## config.mk

```make
export PLATFORM = asap7
export DESIGN_NAME = pixel_stream_receiver_flat
export DESIGN_NICKNAME = d
export VERILOG_FILES = /design/src/rtl/pixel_stream_receiver_pkg.sv /design/src/rtl/pixel_stream_receiver_if.sv /design/src/rtl/pixel_stream_receiver_unpacker.sv /design/src/rtl/pixel_stream_receiver.sv /design/src/flat_wrapper.sv
export SDC_FILE = /design/constraint.sdc
export NUM_CORES = 1
export LEC_CHECK = 0
export ABC_CLOCK_PERIOD_IN_PS = 1830
export BUFFER_PORTS_ARGS = -buffer_cell BUFx2_ASAP7_75t_R
export CORE_ASPECT_RATIO = 0.5
export CORE_MARGIN = 1
export CORE_UTILIZATION = 35
export CORNER = TC
export DETAILED_ROUTE_END_ITERATION = 6
export GPL_TIMING_DRIVEN = 0
export PLACE_DENSITY_LB_ADDON = 0.3
export SYNTH_ARGS = -nofsm -noshare
export SYNTH_HDL_FRONTEND = slang
export SYNTH_SLANG_ARGS = --single-unit
```

## constraint.sdc

```tcl
# times in ps, capacitances in fF
create_clock -name aclk -period 1830 [get_ports aclk]
set_input_delay 366 -clock aclk [delete_from_list [all_inputs] [get_ports aclk]]
set_output_delay 366 -clock aclk [all_outputs]
set_load 2 [all_outputs]
```

## src/rtl/pixel_stream_receiver_pkg.sv

```systemverilog
// Shared widths, state encoding and geometry defaults for the packed-RGB stream sink.
package pixel_stream_receiver_pkg;

  localparam int STREAM_W   = 32;
  localparam int KEEP_W     = 4;
  localparam int PIX_W      = 24;
  localparam int COORD_W    = 11;
  localparam int X_SIZE_DEF = 1920;
  localparam int Y_SIZE_DEF = 1080;

  typedef enum logic [2:0] {
    SYNC  = 3'd0,
    W0    = 3'd1,
    W1    = 3'd2,
    W2    = 3'd3,
    EMIT3 = 3'd4
  } rx_state_t;

  // Three bus words carry four pixels, so a line is X_SIZE*3/4 words long.
  function automatic int words_per_line(input int x_size);
    return x_size * 3 / 4;
  endfunction

endpackage

```

## src/rtl/pixel_stream_receiver_if.sv

```systemverilog
// AXI4-Stream input and valid/ready pixel output of the stream sink.
interface pixel_stream_receiver_if;
  import pixel_stream_receiver_pkg::*;

  logic [STREAM_W-1:0] in_stream_tdata;
  logic [KEEP_W-1:0]   in_stream_tkeep;
  logic                in_stream_tlast;
  logic                in_stream_tuser;
  logic                in_stream_tvalid;
  logic                in_stream_tready;

  logic [7:0]          pix_r;
  logic [7:0]          pix_g;
  logic [7:0]          pix_b;
  logic [COORD_W-1:0]  pix_x;
  logic [COORD_W-1:0]  pix_y;
  logic                pix_sof;
  logic                pix_eol;
  logic                pix_valid;
  logic                pix_ready;

  modport slave (
    input  in_stream_tdata, in_stream_tkeep, in_stream_tlast, in_stream_tuser,
           in_stream_tvalid, pix_ready,
    output in_stream_tready, pix_r, pix_g, pix_b, pix_x, pix_y, pix_sof,
           pix_eol, pix_valid
  );

  modport master (
    output in_stream_tdata, in_stream_tkeep, in_stream_tlast, in_stream_tuser,
           in_stream_tvalid, pix_ready,
    input  in_stream_tready, pix_r, pix_g, pix_b, pix_x, pix_y, pix_sof,
           pix_eol, pix_valid
  );

endinterface

```

## src/rtl/pixel_stream_receiver_unpacker.sv

```systemverilog
// Steers bytes of each 32-bit word into 24-bit pixels; the residue holds the split pixel.
module pixel_stream_receiver_unpacker
  import pixel_stream_receiver_pkg::*;
(
  input  logic                aclk,
  input  logic                aresetn,
  input  rx_state_t           phase,
  input  logic                word_load,
  input  logic [STREAM_W-1:0] word,
  output logic [PIX_W-1:0]    pixel
);

  logic [PIX_W-1:0] residue;

  always_comb begin
    pixel = residue;
    case (phase)
      W0:      pixel = word[23:0];
      W1:      pixel = {word[15:0], residue[7:0]};
      W2:      pixel = {word[7:0], residue[15:0]};
      default: pixel = residue;
    endcase
  end

  // After W2 the residue is a whole pixel (P3), drained during EMIT3.
  always_ff @(posedge aclk or negedge aresetn) begin
    if (!aresetn) begin
      residue <= '0;
    end else if (word_load) begin
      case (phase)
        W0:      residue <= {16'd0, word[31:24]};
        W1:      residue <= {8'd0, word[31:16]};
        W2:      residue <= word[31:8];
        default: residue <= residue;
      endcase
    end
  end

endmodule

```

## src/rtl/pixel_stream_receiver.sv

```systemverilog
// AXI4-Stream packed-RGB video sink: unpacks pixels, tracks frame geometry,
// counts frames and checksums each completed frame.
module pixel_stream_receiver
  import pixel_stream_receiver_pkg::*;
#(
  parameter int X_SIZE = X_SIZE_DEF,
  parameter int Y_SIZE = Y_SIZE_DEF,
  parameter int CNT_W  = 16
) (
  input  logic                   aclk,
  input  logic                   aresetn,
  pixel_stream_receiver_if.slave bus,
  input  logic                   err_clear,
  output logic [CNT_W-1:0]       frame_count,
  output logic [31:0]            checksum,
  output logic                   checksum_valid,
  output logic                   err_sof,
  output logic                   err_eol,
  output logic                   err_keep
);

  localparam logic [COORD_W-1:0] LAST_X   = COORD_W'(X_SIZE - 1);
  localparam logic [COORD_W-1:0] LAST_Y   = COORD_W'(Y_SIZE - 1);
  localparam logic [COORD_W-1:0] EOL_P2_X = COORD_W'(words_per_line(X_SIZE) / 3 * 4 - 2);

  rx_state_t          state;
  rx_state_t          grp;
  logic               ready_en;
  logic               out_free;
  logic               word_acc;
  logic               at_origin;
  logic               restart;
  logic               processed;
  logic               load_px;
  logic               exp_last;
  logic               last_x;
  logic               last_y;
  logic               sof_set;
  logic               eol_set;
  logic               keep_set;
  logic [COORD_W-1:0] cur_x;
  logic [COORD_W-1:0] cur_y;
  logic [COORD_W-1:0] load_x;
  logic [COORD_W-1:0] load_y;
  logic [31:0]        run_sum;
  logic [31:0]        sum_next;
  logic [PIX_W-1:0]   pixel;

  // ready_en keeps tready low through reset and the first cycle after it.
  assign out_free             = !bus.pix_valid || bus.pix_ready;
  assign bus.in_stream_tready = ready_en && out_free && (state != EMIT3);
  assign word_acc             = bus.in_stream_tvalid && bus.in_stream_tready;
  assign at_origin            = (cur_x == '0) && (cur_y == '0);

  // A tuser word anywhere except the expected frame start restarts at (0,0).
  assign restart   = word_acc && bus.in_stream_tuser && !((state == W0) && at_origin);
  assign processed = word_acc && ((state != SYNC) || bus.in_stream_tuser);
  assign grp       = restart ? W0 : state;
  assign load_px   = processed || ((state == EMIT3) && out_free);
  assign load_x    = restart ? '0 : cur_x;
  assign load_y    = restart ? '0 : cur_y;
  assign last_x    = (load_x == LAST_X);
  assign last_y    = (load_y == LAST_Y);
  assign exp_last  = (grp == W2) && (load_x == EOL_P2_X);
  assign sum_next  = (restart ? 32'd0 : run_sum) + {8'd0, pixel};

  assign sof_set  = word_acc && (state != SYNC) &&
                    (bus.in_stream_tuser != ((state == W0) && at_origin));
  assign eol_set  = processed && (bus.in_stream_tlast != exp_last);
  assign keep_set = word_acc && (bus.in_stream_tkeep != '1);

  pixel_stream_receiver_unpacker u_unpacker (
    .aclk      (aclk),
    .aresetn   (aresetn),
    .phase     (grp),
    .word_load (processed),
    .word      (bus.in_stream_tdata),
    .pixel     (pixel)
  );

  always_ff @(posedge aclk or negedge aresetn) begin
    if (!aresetn) begin
      state          <= SYNC;
      ready_en       <= 1'b0;
      cur_x          <= '0;
      cur_y          <= '0;
      run_sum        <= '0;
      bus.pix_r      <= '0;
      bus.pix_g      <= '0;
      bus.pix_b      <= '0;
      bus.pix_x      <= '0;
      bus.pix_y      <= '0;
      bus.pix_sof    <= 1'b0;
      bus.pix_eol    <= 1'b0;
      bus.pix_valid  <= 1'b0;
      frame_count    <= '0;
      checksum       <= '0;
      checksum_valid <= 1'b0;
      err_sof        <= 1'b0;
      err_eol        <= 1'b0;
      err_keep       <= 1'b0;
    end else begin
      ready_en       <= 1'b1;
      checksum_valid <= 1'b0;

      if (processed) begin
        case (grp)
          W0:      state <= W1;
          W1:      state <= W2;
          default: state <= EMIT3;
        endcase
      end else if ((state == EMIT3) && out_free) begin
        state <= W0;
      end

      if (load_px) begin
        {bus.pix_r, bus.pix_g, bus.pix_b} <= pixel;
        bus.pix_x     <= load_x;
        bus.pix_y     <= load_y;
        bus.pix_sof   <= (load_x == '0) && (load_y == '0);
        bus.pix_eol   <= last_x;
        bus.pix_valid <= 1'b1;
        cur_x         <= last_x ? '0 : load_x + COORD_W'(1);
        if (last_x) cur_y <= last_y ? '0 : load_y + COORD_W'(1);
        else        cur_y <= load_y;
        if (last_x && last_y) begin
          frame_count    <= frame_count + CNT_W'(1);
          checksum       <= sum_next;
          checksum_valid <= 1'b1;
          run_sum        <= '0;
        end else begin
          run_sum <= sum_next;
        end
      end else if (bus.pix_ready) begin
        bus.pix_valid <= 1'b0;
      end

      err_sof  <= !err_clear && (err_sof  || sof_set);
      err_eol  <= !err_clear && (err_eol  || eol_set);
      err_keep <= !err_clear && (err_keep || keep_set);
    end
  end

endmodule

```

## src/flat_wrapper.sv

```systemverilog
// flat-port wrapper written by rule: the top's interface ports become plain ports
module pixel_stream_receiver_flat import pixel_stream_receiver_pkg::*;
#(
  parameter int X_SIZE = X_SIZE_DEF,
  parameter int Y_SIZE = Y_SIZE_DEF,
  parameter int CNT_W  = 16
)
  (aclk, aresetn, err_clear, frame_count, checksum, checksum_valid, err_sof, err_eol, err_keep, bus_in_stream_tdata, bus_in_stream_tkeep, bus_in_stream_tlast, bus_in_stream_tuser, bus_in_stream_tvalid, bus_pix_ready, bus_in_stream_tready, bus_pix_r, bus_pix_g, bus_pix_b, bus_pix_x, bus_pix_y, bus_pix_sof, bus_pix_eol, bus_pix_valid);
  pixel_stream_receiver_if bus_i ();
  input  logic aclk;
  input  logic aresetn;
  input  logic err_clear;
  output logic [CNT_W-1:0] frame_count;
  output logic [31:0] checksum;
  output logic checksum_valid;
  output logic err_sof;
  output logic err_eol;
  output logic err_keep;
  input wire logic [$bits(bus_i.in_stream_tdata)-1:0] bus_in_stream_tdata;
  input wire logic [$bits(bus_i.in_stream_tkeep)-1:0] bus_in_stream_tkeep;
  input wire logic [$bits(bus_i.in_stream_tlast)-1:0] bus_in_stream_tlast;
  input wire logic [$bits(bus_i.in_stream_tuser)-1:0] bus_in_stream_tuser;
  input wire logic [$bits(bus_i.in_stream_tvalid)-1:0] bus_in_stream_tvalid;
  input wire logic [$bits(bus_i.pix_ready)-1:0] bus_pix_ready;
  output wire logic [$bits(bus_i.in_stream_tready)-1:0] bus_in_stream_tready;
  output wire logic [$bits(bus_i.pix_r)-1:0] bus_pix_r;
  output wire logic [$bits(bus_i.pix_g)-1:0] bus_pix_g;
  output wire logic [$bits(bus_i.pix_b)-1:0] bus_pix_b;
  output wire logic [$bits(bus_i.pix_x)-1:0] bus_pix_x;
  output wire logic [$bits(bus_i.pix_y)-1:0] bus_pix_y;
  output wire logic [$bits(bus_i.pix_sof)-1:0] bus_pix_sof;
  output wire logic [$bits(bus_i.pix_eol)-1:0] bus_pix_eol;
  output wire logic [$bits(bus_i.pix_valid)-1:0] bus_pix_valid;
  assign bus_i.in_stream_tdata = bus_in_stream_tdata;
  assign bus_i.in_stream_tkeep = bus_in_stream_tkeep;
  assign bus_i.in_stream_tlast = bus_in_stream_tlast;
  assign bus_i.in_stream_tuser = bus_in_stream_tuser;
  assign bus_i.in_stream_tvalid = bus_in_stream_tvalid;
  assign bus_i.pix_ready = bus_pix_ready;
  assign bus_in_stream_tready = bus_i.in_stream_tready;
  assign bus_pix_r = bus_i.pix_r;
  assign bus_pix_g = bus_i.pix_g;
  assign bus_pix_b = bus_i.pix_b;
  assign bus_pix_x = bus_i.pix_x;
  assign bus_pix_y = bus_i.pix_y;
  assign bus_pix_sof = bus_i.pix_sof;
  assign bus_pix_eol = bus_i.pix_eol;
  assign bus_pix_valid = bus_i.pix_valid;
  pixel_stream_receiver #(.X_SIZE(X_SIZE), .Y_SIZE(Y_SIZE), .CNT_W(CNT_W)) u_core (.aclk(aclk), .aresetn(aresetn), .bus(bus_i), .err_clear(err_clear), .frame_count(frame_count), .checksum(checksum), .checksum_valid(checksum_valid), .err_sof(err_sof), .err_eol(err_eol), .err_keep(err_keep));
endmodule
```

==> results of run 1 <==
-- per-stage QoR --
step	cells	total power [mW]
after floorplan	1454	0.5573
after global placement	1741	0.6391
after detailed placement	1743	0.6411
after CTS	1774	0.7652
after global routing	1774	0.7912
final	1774	0.7652
-- how the worst max path moves through the flow --
stage | cells past startpoint | endpoint | from
3_5_place_dp | 24 | u_core.checksum[24] | bus_pix_ready
5_1_grt | 24 | u_core.checksum[24] | bus_pix_ready
6_report | 24 | u_core.checksum[24] | bus_pix_ready
3_3_place_gp | 24 | u_core.checksum[24] | bus_pix_ready
2_1_floorplan | 23 | u_core.checksum[24] | bus_pix_ready
4_1_cts | 24 | u_core.checksum[24] | bus_pix_ready
-- sequential cells by signal, summed over array words and instances (netlist names), 3 cells and up --
register                   count
u_core.bus.pix_y              11
u_core.run_sum                32
u_core.bus.pix_g               8
u_core.cur_y                  11
u_core.bus.pix_x              11
u_core.state                   3
u_core.frame_count            16
u_core.u_unpacker.residue     24
u_core.bus.pix_r               8
u_core.cur_x                  11
u_core.bus.pix_b               8
u_core.checksum               32
-- per-layer routing --
layer	up-vias	wire, microns
M6	0	0
M1	4860	-
M2	7613	1858
M3	842	2231
M5	2	145
M4	171	427
M7	-	0
-- power by group through the flow --
stage                     Clock (mW)  Combinational, mW  Sequential (mW)
after floorplan                    0              0.384            0.173
after detailed placement           0              0.463            0.178
after CTS                      0.125              0.465            0.176
after global routing           0.128              0.485            0.178
after global placement             0              0.461            0.178
final                          0.124              0.466            0.175
-- worst reg2reg max path, delay by kind of cell, from the launching register on --
| family | cells | stage delay (ps) |
|---|---|---|
| AND/OR/NAND/NOR | 6 | 217 |
| adder cells (fa/ha/maj) | 1 | 29 |
| flip-flops | 1 | 77 |
| buffers and inverters | 9 | 336 |
| AO/OA/AOI/OAI | 7 | 192 |
-- cells in the mapped netlist (all sizes together), types with 8 or more instances --
library cell / count
AO22: 29
AND3: 48
OR3: 51
OR2: 39
OR4: 19
AO32: 19
DFFASRHQN: 183
AO21: 134
NOR2: 40
NAND2: 40
OA21: 67
OA211: 16
XNOR2: 57
MAJ: 16
OR5: 8
OAI22: 13
INV: 193
AND4: 20
AOI21: 15
AO221: 22
OAI21: 37
AOI221: 9
BUF: 73
AND2: 75
XOR2: 20
-- logic make-up (layout without fill, tap and decap cells) --
| logic type | Yosys count | after routing | synth area share |
|---|---|---|---|
| compound gates | 378 | 378 | 0.2472 |
| xor+xnor | 77 | 77 | 0.07156 |
| fa+ha+maj | 17 | 17 | 0.01333 |
| buf+inv | 266 | 443 | 0.08025 |
| flops | 183 | 183 | 0.4015 |
| other cells | 1 | 184 | 0.0002531 |
| simple gates | 349 | 349 | 0.1860 |
-- layout make-up --
class	instances	area (sq um)	area share
flip-flops and latches	183	69.37	0.3397
plain buffers	73	5.424	0.02656
tie cells	184	8.048	0.03941
multi-input cells	821	89.51	0.4383
well taps	143	4.170	0.02042
inverters	193	8.442	0.04134
repair buffers	146	11.42	0.05590
clock inverters	13	2.464	0.01207
clock buffers	18	5.380	0.02634
==> results_dict.tcl, run 1 <==
set metrics [dict create \
    postSynthAreaPerCell_sq_um 0.1359 \
    status "finished, final reports clean" \
    synth_flop_cell "DFFASRHQNx1" \
    tightestPinTransition_ps 151.8 \
    synthCells 1271 \
    yosys.area.top_type_share 0.4015 \
    cp.arrival_ps 1156 \
    slowest_stage "AND4x1" \
    core_area_sq_um 482.8 \
    final_layout_size_suffix_gt1_frac 0.3391 \
    grt_pass1_vias 11790 \
    setup_viol 0 \
    cpMostUsedCell "BUFx2" \
    hp-class "register to register" \
    placementRows 57 \
    regToRegSetupSlack_ps 957 \
    seqPwrFrac 0.229 \
    grt.m2_usage 0.2276 \
    async_reset_ff_frac 1.000 \
    pwr-share-comb 0.609 \
    nNetsFinal 1663 \
    root_buffer "BUFx8" \
    gp_congestion 0.6032 \
    timing.hold.ws_ps 55.79 \
    fin_crit_sh 0.6010 \
    drt_wl_total_microns 4663 \
    min_path_cells 1 \
    max-slew-margin-rel 0.5257 \
    track_usage 0.09420 \
    p_clk_frac 0.161 \
    cp_cell_sequence "BUFx2 > OR2x2 > AND4x1 > AND2x2 > BUFx2 > NAND2x1 > BUFx2 > BUFx2 > BUFx2 > BUFx2 > BUFx2 > AND3x1 > FAx1 > INVx1 > AO32x1 > AO32x1 > AO32x1 > BUFx2 > AO21x1 > AO21x1 > AO21x1 > BUFx2 > XNOR2x2 > AO21x1" \
    via_per_inst 7.603 \
    worstSetupPathType "input pin to register" \
    yosys.area.top_type "DFFASRHQNx1" \
    ys_seq_area_frac 0.4015 \
    area_delta_synth_final_pct 18.19 \
    p_int_uw 436.4 \
    cts_tree "built" \
    switching_share 0.4295 \
    clk_latency_ps 84 \
    busiest_layer "M2" \
    crit_buf_inv 10 \
    pin_count 145 \
    ir_worst_vdd_mv 1.579 \
    p_sw_uw 328.7 \
    die_h_microns 17.71 \
    r2r_cells 23 \
    cp_max_fo 10 \
    finClkSkew_ps 8.132 \
    power.leakage_nw 150.7 \
    fin_util 0.4230 \
    final_cell_mix "214 x BUFx2, 193 x INVx1, 184 x TIEHIx1, 183 x DFFASRHQNx1, 134 x AO21x1" \
    clk_path_buf_depth 2 \
    setup_slack_ps 730.1 \
    r2r_start "u_core.cur_y[6]" \
    postCtsSetupBuffers 0 \
    ys_types 44 \
    dp_slack_ps 662.8 \
    fin_crit_ps 1100 \
    synth_seq_cells 183 \
    max_freq_mhz 909.2 \
    dpl.hpwl_microns 3566 \
    grt_use_m4 0.02866 \
    dieArea_sq_um 591.9 \
    drc 0 \
    synth_area_leaders "DFFASRHQNx1 40%, AO21x1 6.8%, XNOR2x2 5.2%, INVx1 4.9%, OA21x2 4.0%" \
    powerDensity_nw_per_um2 3747 \
    final_antenna_net_count 0 \
    ctsHoldBuffers 0 \
    cts_resized 0 \
    grt_overflow_total 0 \
    netlist_area_sq_um 172.8 \
    stdcell_area_sq_um 204.2 \
    cpPeakStageDelay_ps 54 \
    mostFrequentLayoutCell "BUFx2" \
    clock_sinks 183 \
    grt_util_m3 0.1844 \
    diodes 0 \
    yosysWarnings 1 \
    hp-start "u_core.bus.pix_y[2]" \
    crit_family "buffers and inverters" \
    firstDrtPassIters 4 \
    cts_buffers 17 \
    drt_iter0_markers 340 \
    grt_start_max_net_pins 66 \
    critPathLaunchType "input pin" \
    grt_first_pass_wirelength_microns 6930 \
    htreeDepth 4 \
    hold_viol_final 0 \
    cp.required_ps 1886 \
    timing.rr.end "u_core.run_sum[28]" \
    io_buffers 144 \
    fill_cells 2511 \
    start_util 0.3579 \
    placed_area_sq_um 196.4 \
    hold_end "u_core.bus.pix_y[2]" \
    rsz0062_at_grt "no" \
    path_clk_slew_ps 16 \
    drv_slew 0 \
    via_count 13490 \
    drv_cap 0 \
    die_x_microns 33.42 \
    setup_tns_ps 0 \
    wl_per_cell_microns 2.629 \
    crit_path_end_kind "register" \
]
(Power assumes the default switching activity.)
==> inputs of run 2 (changes only) <==
--- a/config.mk
+++ b/config.mk
@@ -5,7 +5,7 @@
 export SDC_FILE = /design/constraint.sdc
 export NUM_CORES = 1
 export LEC_CHECK = 0
-export ABC_CLOCK_PERIOD_IN_PS = 1830
+export ABC_CLOCK_PERIOD_IN_PS = 900
 export BUFFER_PORTS_ARGS = -buffer_cell BUFx2_ASAP7_75t_R
 export CORE_ASPECT_RATIO = 0.5
 export CORE_MARGIN = 1
==> constraint.sdc (replaced) <==
# times in ps, capacitances in fF
create_clock -name aclk -period 900 [get_ports aclk]
set_input_delay 180 -clock aclk [delete_from_list [all_inputs] [get_ports aclk]]
set_output_delay 180 -clock aclk [all_outputs]
set_load 2 [all_outputs]
==> run 2 against run 1 <==
Effect of this change:
- worst hold slack barely moved
- combinational power increased by 100%
- core utilization about the same
- total power grew 100%
- routed wire length hardly changed
- global-route usage unchanged
- flip-flop and latch count did not move
- register-to-register slack got worse by 910 ps
- final cell count unchanged
- die area stayed put
- count of clock-buffer cells in the layout did not move
==> results_dict.tcl, run 2 (same netlist as run 1, synthesis figures left out) <==
set metrics [dict create \
    cpMostUsedCell "BUFx2" \
    clock_sinks 183 \
    drt_wl_total_microns 4665 \
    core_area_sq_um 482.8 \
    cp_cell_sequence "BUFx2 > OR2x2 > AND4x2 > AND2x2 > BUFx2 > NAND2x1 > BUFx2 > BUFx3 > BUFx3 > BUFx2 > BUFx2 > AND3x1 > FAx1 > INVx1 > AO32x1 > AO32x1 > AO32x1 > BUFx2 > AO21x1 > AO21x1 > AO21x1 > BUFx2 > XNOR2x2 > AO21x1" \
    final_cell_mix "212 x BUFx2, 193 x INVx1, 184 x TIEHIx1, 183 x DFFASRHQNx1, 134 x AO21x1" \
    firstDrtPassIters 4 \
    fin_crit_sh 0.9854 \
    gp_congestion 0.6032 \
    cpPeakStageDelay_ps 50 \
    setup_viol 0 \
    cp_max_fo 10 \
    p_clk_frac 0.161 \
    critPathLaunchType "input pin" \
    track_usage 0.09420 \
    wl_per_cell_microns 2.630 \
    pin_count 145 \
    status "finished, final reports clean" \
    p_sw_uw 668.4 \
    grt_first_pass_wirelength_microns 6930 \
    hp-class "register to register" \
    htreeDepth 4 \
    seqPwrFrac 0.229 \
    mostFrequentLayoutCell "BUFx2" \
    root_buffer "BUFx8" \
    cts_buffers 17 \
    drc 0 \
    cts_tree "built" \
    power.leakage_nw 150.8 \
    clk_path_buf_depth 2 \
    via_count 13490 \
    slowest_stage "AND4x2" \
    crit_path_end_kind "register" \
    max_freq_mhz 1128 \
    final_antenna_net_count 0 \
    worstSetupPathType "input pin to register" \
    dpl.hpwl_microns 3566 \
    die_x_microns 33.42 \
    drt_iter0_markers 348 \
    pwr-share-comb 0.609 \
    hold_viol_final 0 \
    path_clk_slew_ps 16 \
    switching_share 0.4296 \
    nNetsFinal 1663 \
    ir_worst_vdd_mv 3.210 \
    io_buffers 144 \
    fill_cells 2511 \
    max-slew-margin-rel 0.5272 \
    setup_tns_ps 0 \
    grt_start_max_net_pins 66 \
    placementRows 57 \
    rsz0062_at_grt "no" \
    final_cells 1774 \
    powerDensity_nw_per_um2 7617 \
    finClkSkew_ps 8.342 \
    fin_crit_ps 886.8 \
    tightestPinTransition_ps 151.3 \
    drv_cap 0 \
    grt_pass1_vias 11790 \
    postCtsSetupBuffers 0 \
    timing.hold.ws_ps 55.79 \
    drv_slew 0 \
    p_int_uw 887.4 \
    start_util 0.3579 \
    diodes 0 \
    dp.cells 1743 \
    grt_overflow_total 0 \
    final_layout_size_suffix_gt1_frac 0.3397 \
    via_per_inst 7.605 \
    cp.required_ps 956 \
    dieArea_sq_um 591.9 \
    clk_latency_ps 84 \
    top_regs "u_core.checksum x32, u_core.run_sum x32, u_core.u_unpacker.residue x24" \
    die_h_microns 17.71 \
    area_delta_synth_final_pct 18.22 \
    cp.arrival_ps 943 \
]
[run 2: changes by cell type in the layout (fill, tap and decap cells not counted)]
| cell | before | now |
|---|---|---|
| AND4x1 | 20 | 19 |
| AND4x2 | 0 | 1 |
| BUFx2 | 214 | 212 |
| BUFx3 | 2 | 4 |
[run 2: stage by stage]
| step | setup slack [ps] | util | total power, mW | instance area (sq um) |
|---|---|---|---|---|
| finish | 13.18 | 0.4230 | 1.556 | 204.3 |
| detailed placement | -81.24 | 0.4067 | 1.304 | 196.4 |
| floorplan | 40.48 | - | 1.133 | 180.8 |
| CTS | 6.504 | 0.4230 | 1.556 | 204.2 |
| global route | 0.4153 | 0.4230 | 1.609 | 204.3 |
| global placement | -84.84 | 0.4048 | 1.299 | 195.5 |
[run 2: worst max-delay path: cells and delay by family]
kind	cells	cell delay [ps]
simple gates	5	158
xor+xnor	1	34
buf+inv	10	311
fa+ha+maj	1	34
compound gates	7	211
[run 2: routing by layer]
metal | share of wire | wire (microns) | vias to the layer above | global-route usage
M4 | 0.091 | 425 | 173 | 0.02866
M2 | 0.40 | 1862 | 7643 | 0.2276
M1 | - | - | 4860 | -
M6 | 0 | 0 | 0 | 0
M5 | 0.031 | 145 | 2 | 0.02068
M3 | 0.48 | 2231 | 813 | 0.1844
M7 | 0 | 0 | - | 0
[run 2: area by class of cell]
cell class                      count  area, sq um  area share
Tie cell                          184        8.048     0.03940
Tap cell                          143        4.170     0.02041
Sequential cell                   183        69.37      0.3396
Multi-Input combinational cell    821        89.52      0.4383
Clock buffer                       18        5.380     0.02634
Clock inverter                     13        2.464     0.01206
Buffer                             73        5.453     0.02670
Inverter                          193        8.442     0.04133
Timing Repair Buffer              146        11.42     0.05589
[run 2: final timing paths]
path,startpoint,endpoint,slack [ps],cells after the start
worst max-delay path,bus_pix_ready,u_core.checksum[24],13,24
worst min-delay path,u_core.bus.pix_y[2],u_core.bus.pix_y[2],56,1
worst max register to register,u_core.cur_y[6],u_core.run_sum[28],47,23
worst min register to register,u_core.bus.pix_y[2],u_core.bus.pix_y[2],56,1
max in group asynchronous,aresetn,u_core.bus.pix_x[1],646,2
min in group asynchronous,aresetn,u_core.u_unpacker.residue[23],116,1
[run 2: power groups by stage]
| stage | Clock, mW | Combinational (mW) | Sequential (mW) |
|---|---|---|---|
| after global placement | 0 | 0.938 | 0.362 |
| after global routing | 0.261 | 0.987 | 0.362 |
| final | 0.251 | 0.948 | 0.356 |
| after detailed placement | 0 | 0.942 | 0.361 |
| after CTS | 0.253 | 0.946 | 0.357 |
| after floorplan | 0 | 0.781 | 0.352 |
[run 2: repair_timing]
action	4_1_cts	5_1_grt
hold buffers	0	0
setup endpoints to repair	1	4
gates resized for setup	1	2
pin swaps	0	0
==> inputs of run 3 (changes only) <==
--- a/config.mk
+++ b/config.mk
@@ -6,7 +6,7 @@
 export NUM_CORES = 1
 export LEC_CHECK = 0
 export ABC_CLOCK_PERIOD_IN_PS = 900
-export BUFFER_PORTS_ARGS = -buffer_cell BUFx2_ASAP7_75t_R
+export BUFFER_PORTS_ARGS = -buffer_cell BUFx4_ASAP7_75t_R
 export CORE_ASPECT_RATIO = 0.5
 export CORE_MARGIN = 1
 export CORE_UTILIZATION = 35
@@ -14,6 +14,7 @@
 export DETAILED_ROUTE_END_ITERATION = 6
 export GPL_TIMING_DRIVEN = 0
 export PLACE_DENSITY_LB_ADDON = 0.3
+export REMOVE_ABC_BUFFERS = 1
 export SYNTH_ARGS = -nofsm -noshare
 export SYNTH_HDL_FRONTEND = slang
 export SYNTH_SLANG_ARGS = --single-unit
==> run 3 against run 2 <==
Effect of this change:
- register-to-register slack worse by 25 ps
- clock power up 3%
- critical path depth is 7 lower
- worst hold slack better by 0.18 ps
==> results_dict.tcl, run 3 (same netlist as run 1, synthesis figures left out) <==
set metrics [dict create \
    cts_tree "built" \
    hp-start "u_core.bus.pix_x[8]" \
    wl_m2_microns 1645 \
    htreeDepth 4 \
    max_freq_mhz 1138 \
    clk_latency_ps 83 \
    final_cell_mix "192 x INVx1, 184 x TIEHIx1, 183 x DFFASRHQNx1, 143 x BUFx4, 133 x AO21x1" \
    dpl.hpwl_microns 3013 \
    drt_iter0_markers 342 \
    clk_path_buf_depth 2 \
    final_antenna_net_count 0 \
    setup_viol 0 \
    drc 0 \
    start_util 0.3579 \
    min_path_cells 1 \
    top_layer_used "M6" \
    critPathLaunchType "register" \
    r2r_start "u_core.state[0]" \
    drv_cap 0 \
    max-slew-margin-rel 0.2871 \
    rsz0062_at_grt "no" \
    p_clk_frac 0.167 \
    final_layout_size_suffix_gt1_frac 0.3146 \
    tightestPinTransition_ps 228.1 \
    grt_pass1_vias 11740 \
    fin_crit_ps 878.6 \
    placementRows 57 \
    hp-class "register to register" \
    setup_tns_ps 0 \
    clock_sinks 183 \
    area_delta_synth_final_pct 19.34 \
    firstDrtPassIters 4 \
    powerDensity_nw_per_um2 7538 \
    r2r_cells 17 \
    io_buffers 144 \
    hold_viol_final 0 \
    finClkSkew_ps 9.332 \
    ctsHoldBuffers 0 \
    grt_overflow_total 0 \
    fin_crit_sh 0.9762 \
    drv_slew 0 \
    via_count 13060 \
    via_per_inst 7.621 \
    fin_util 0.4271 \
    m4_length_microns 335 \
    cp.arrival_ps 938 \
    die_x_microns 33.42 \
    track_usage 0.08458 \
    cp.required_ps 959 \
    diodes 0 \
    core_area_sq_um 482.8 \
    ir_worst_vdd_mv 2.396 \
    timing.hold.ws_ps 55.97 \
    hold_end "u_core.bus.pix_x[8]" \
    wl_m3_microns 2072 \
    cts_buffers 17 \
    power.leakage_nw 158.7 \
    seqPwrFrac 0.233 \
    path_clk_slew_ps 15 \
    status "finished, final reports clean" \
    cp_max_fo 16 \
    timing.rr.end "u_core.checksum[24]" \
    drt_wl_total_microns 4186 \
    grt_first_pass_wirelength_microns 6425 \
    p_sw_uw 649.9 \
    die_h_microns 17.71 \
    wl_per_cell_microns 2.444 \
    pwr-share-comb 0.600 \
    crit_path_end_kind "register" \
    fill_cells 2452 \
    pin_count 145 \
    dieArea_sq_um 591.9 \
    gp_congestion 0.5724 \
    mostFrequentLayoutCell "INVx1" \
    nNetsFinal 1601 \
    grt_start_max_net_pins 65 \
    switching_share 0.4181 \
    p_total_mw 1.554 \
    p_int_uw 904.4 \
    top_regs "u_core.checksum x32, u_core.run_sum x32, u_core.u_unpacker.residue x24" \
    worstSetupPathType "register to register" \
    root_buffer "BUFx8" \
    regToRegSetupSlack_ps 21 \
]
## run 3: layer usage
metal,vias to the layer above,track usage
M7,-,0
M6,0,0
M5,4,0.01932
M4,163,0.02224
M3,733,0.1717
M2,7419,0.1995
M1,4736,-
## run 3: power groups by stage
stage	combinational (mW)	clock [mW]	sequential (mW)
detailed placement	0.925	0	0.369
finish	0.933	0.259	0.362
global route	0.973	0.269	0.367
floorplan	0.753	0	0.359
CTS	0.932	0.262	0.363
global placement	0.916	0	0.369
## run 3: worst max-delay path by stage
stage                    startpoint  slack, ps  depth (start not counted)                   to
CTS                 u_core.state[0]         38                         17  u_core.checksum[24]
floorplan           u_core.state[0]         27                         15   u_core.run_sum[28]
global route        u_core.state[0]          7                         17  u_core.checksum[24]
finish              u_core.state[0]         21                         17  u_core.checksum[24]
global placement    u_core.state[0]       -218                         11  u_core.checksum[30]
detailed placement  u_core.state[0]       -126                         12  u_core.checksum[30]
## run 3: cell type report
type / instances / area (sq um) / share of cell area
tie cells: 184 / 8.048 / 0.03903
repair buffers: 156 / 18.18 / 0.08817
clock inverters: 14 / 2.639 / 0.01280
well taps: 143 / 4.170 / 0.02022
multi-input cells: 822 / 89.81 / 0.4356
flip-flops and latches: 183 / 69.37 / 0.3364
clock buffers: 18 / 5.511 / 0.02673
inverters: 193 / 8.471 / 0.04108
## run 3: through the flow
step                setup slack (ps)  std cells  area [sq um]
CTS                            37.80       1713         206.2
floorplan                      27.26       1381         175.4
finish                         21.42       1713         206.2
global route                   7.135       1713         206.2
global placement              -217.6       1668         194.2
detailed placement            -126.4       1679         197.6
## run 3: critical path, cell delays in order (launching register included)
cell	delay, ps
DFFASRHQNx1	100
INVx1	64
AND3x1	79
NAND3x2	85
NAND2x1	65
BUFx6f	42
BUFx10	30
AND3x1	27
FAx1	35
INVx1	14
AO32x1	34
AO32x1	40
AO32x1	52
AO21x1	38
AO21x1	30
AO21x1	44
XNOR2x2	40
AO21x1	19
## run 3: timing repair
action	CTS	global route
setup endpoints to repair	50	0
resized for setup	3	0
setup buffers	1	0
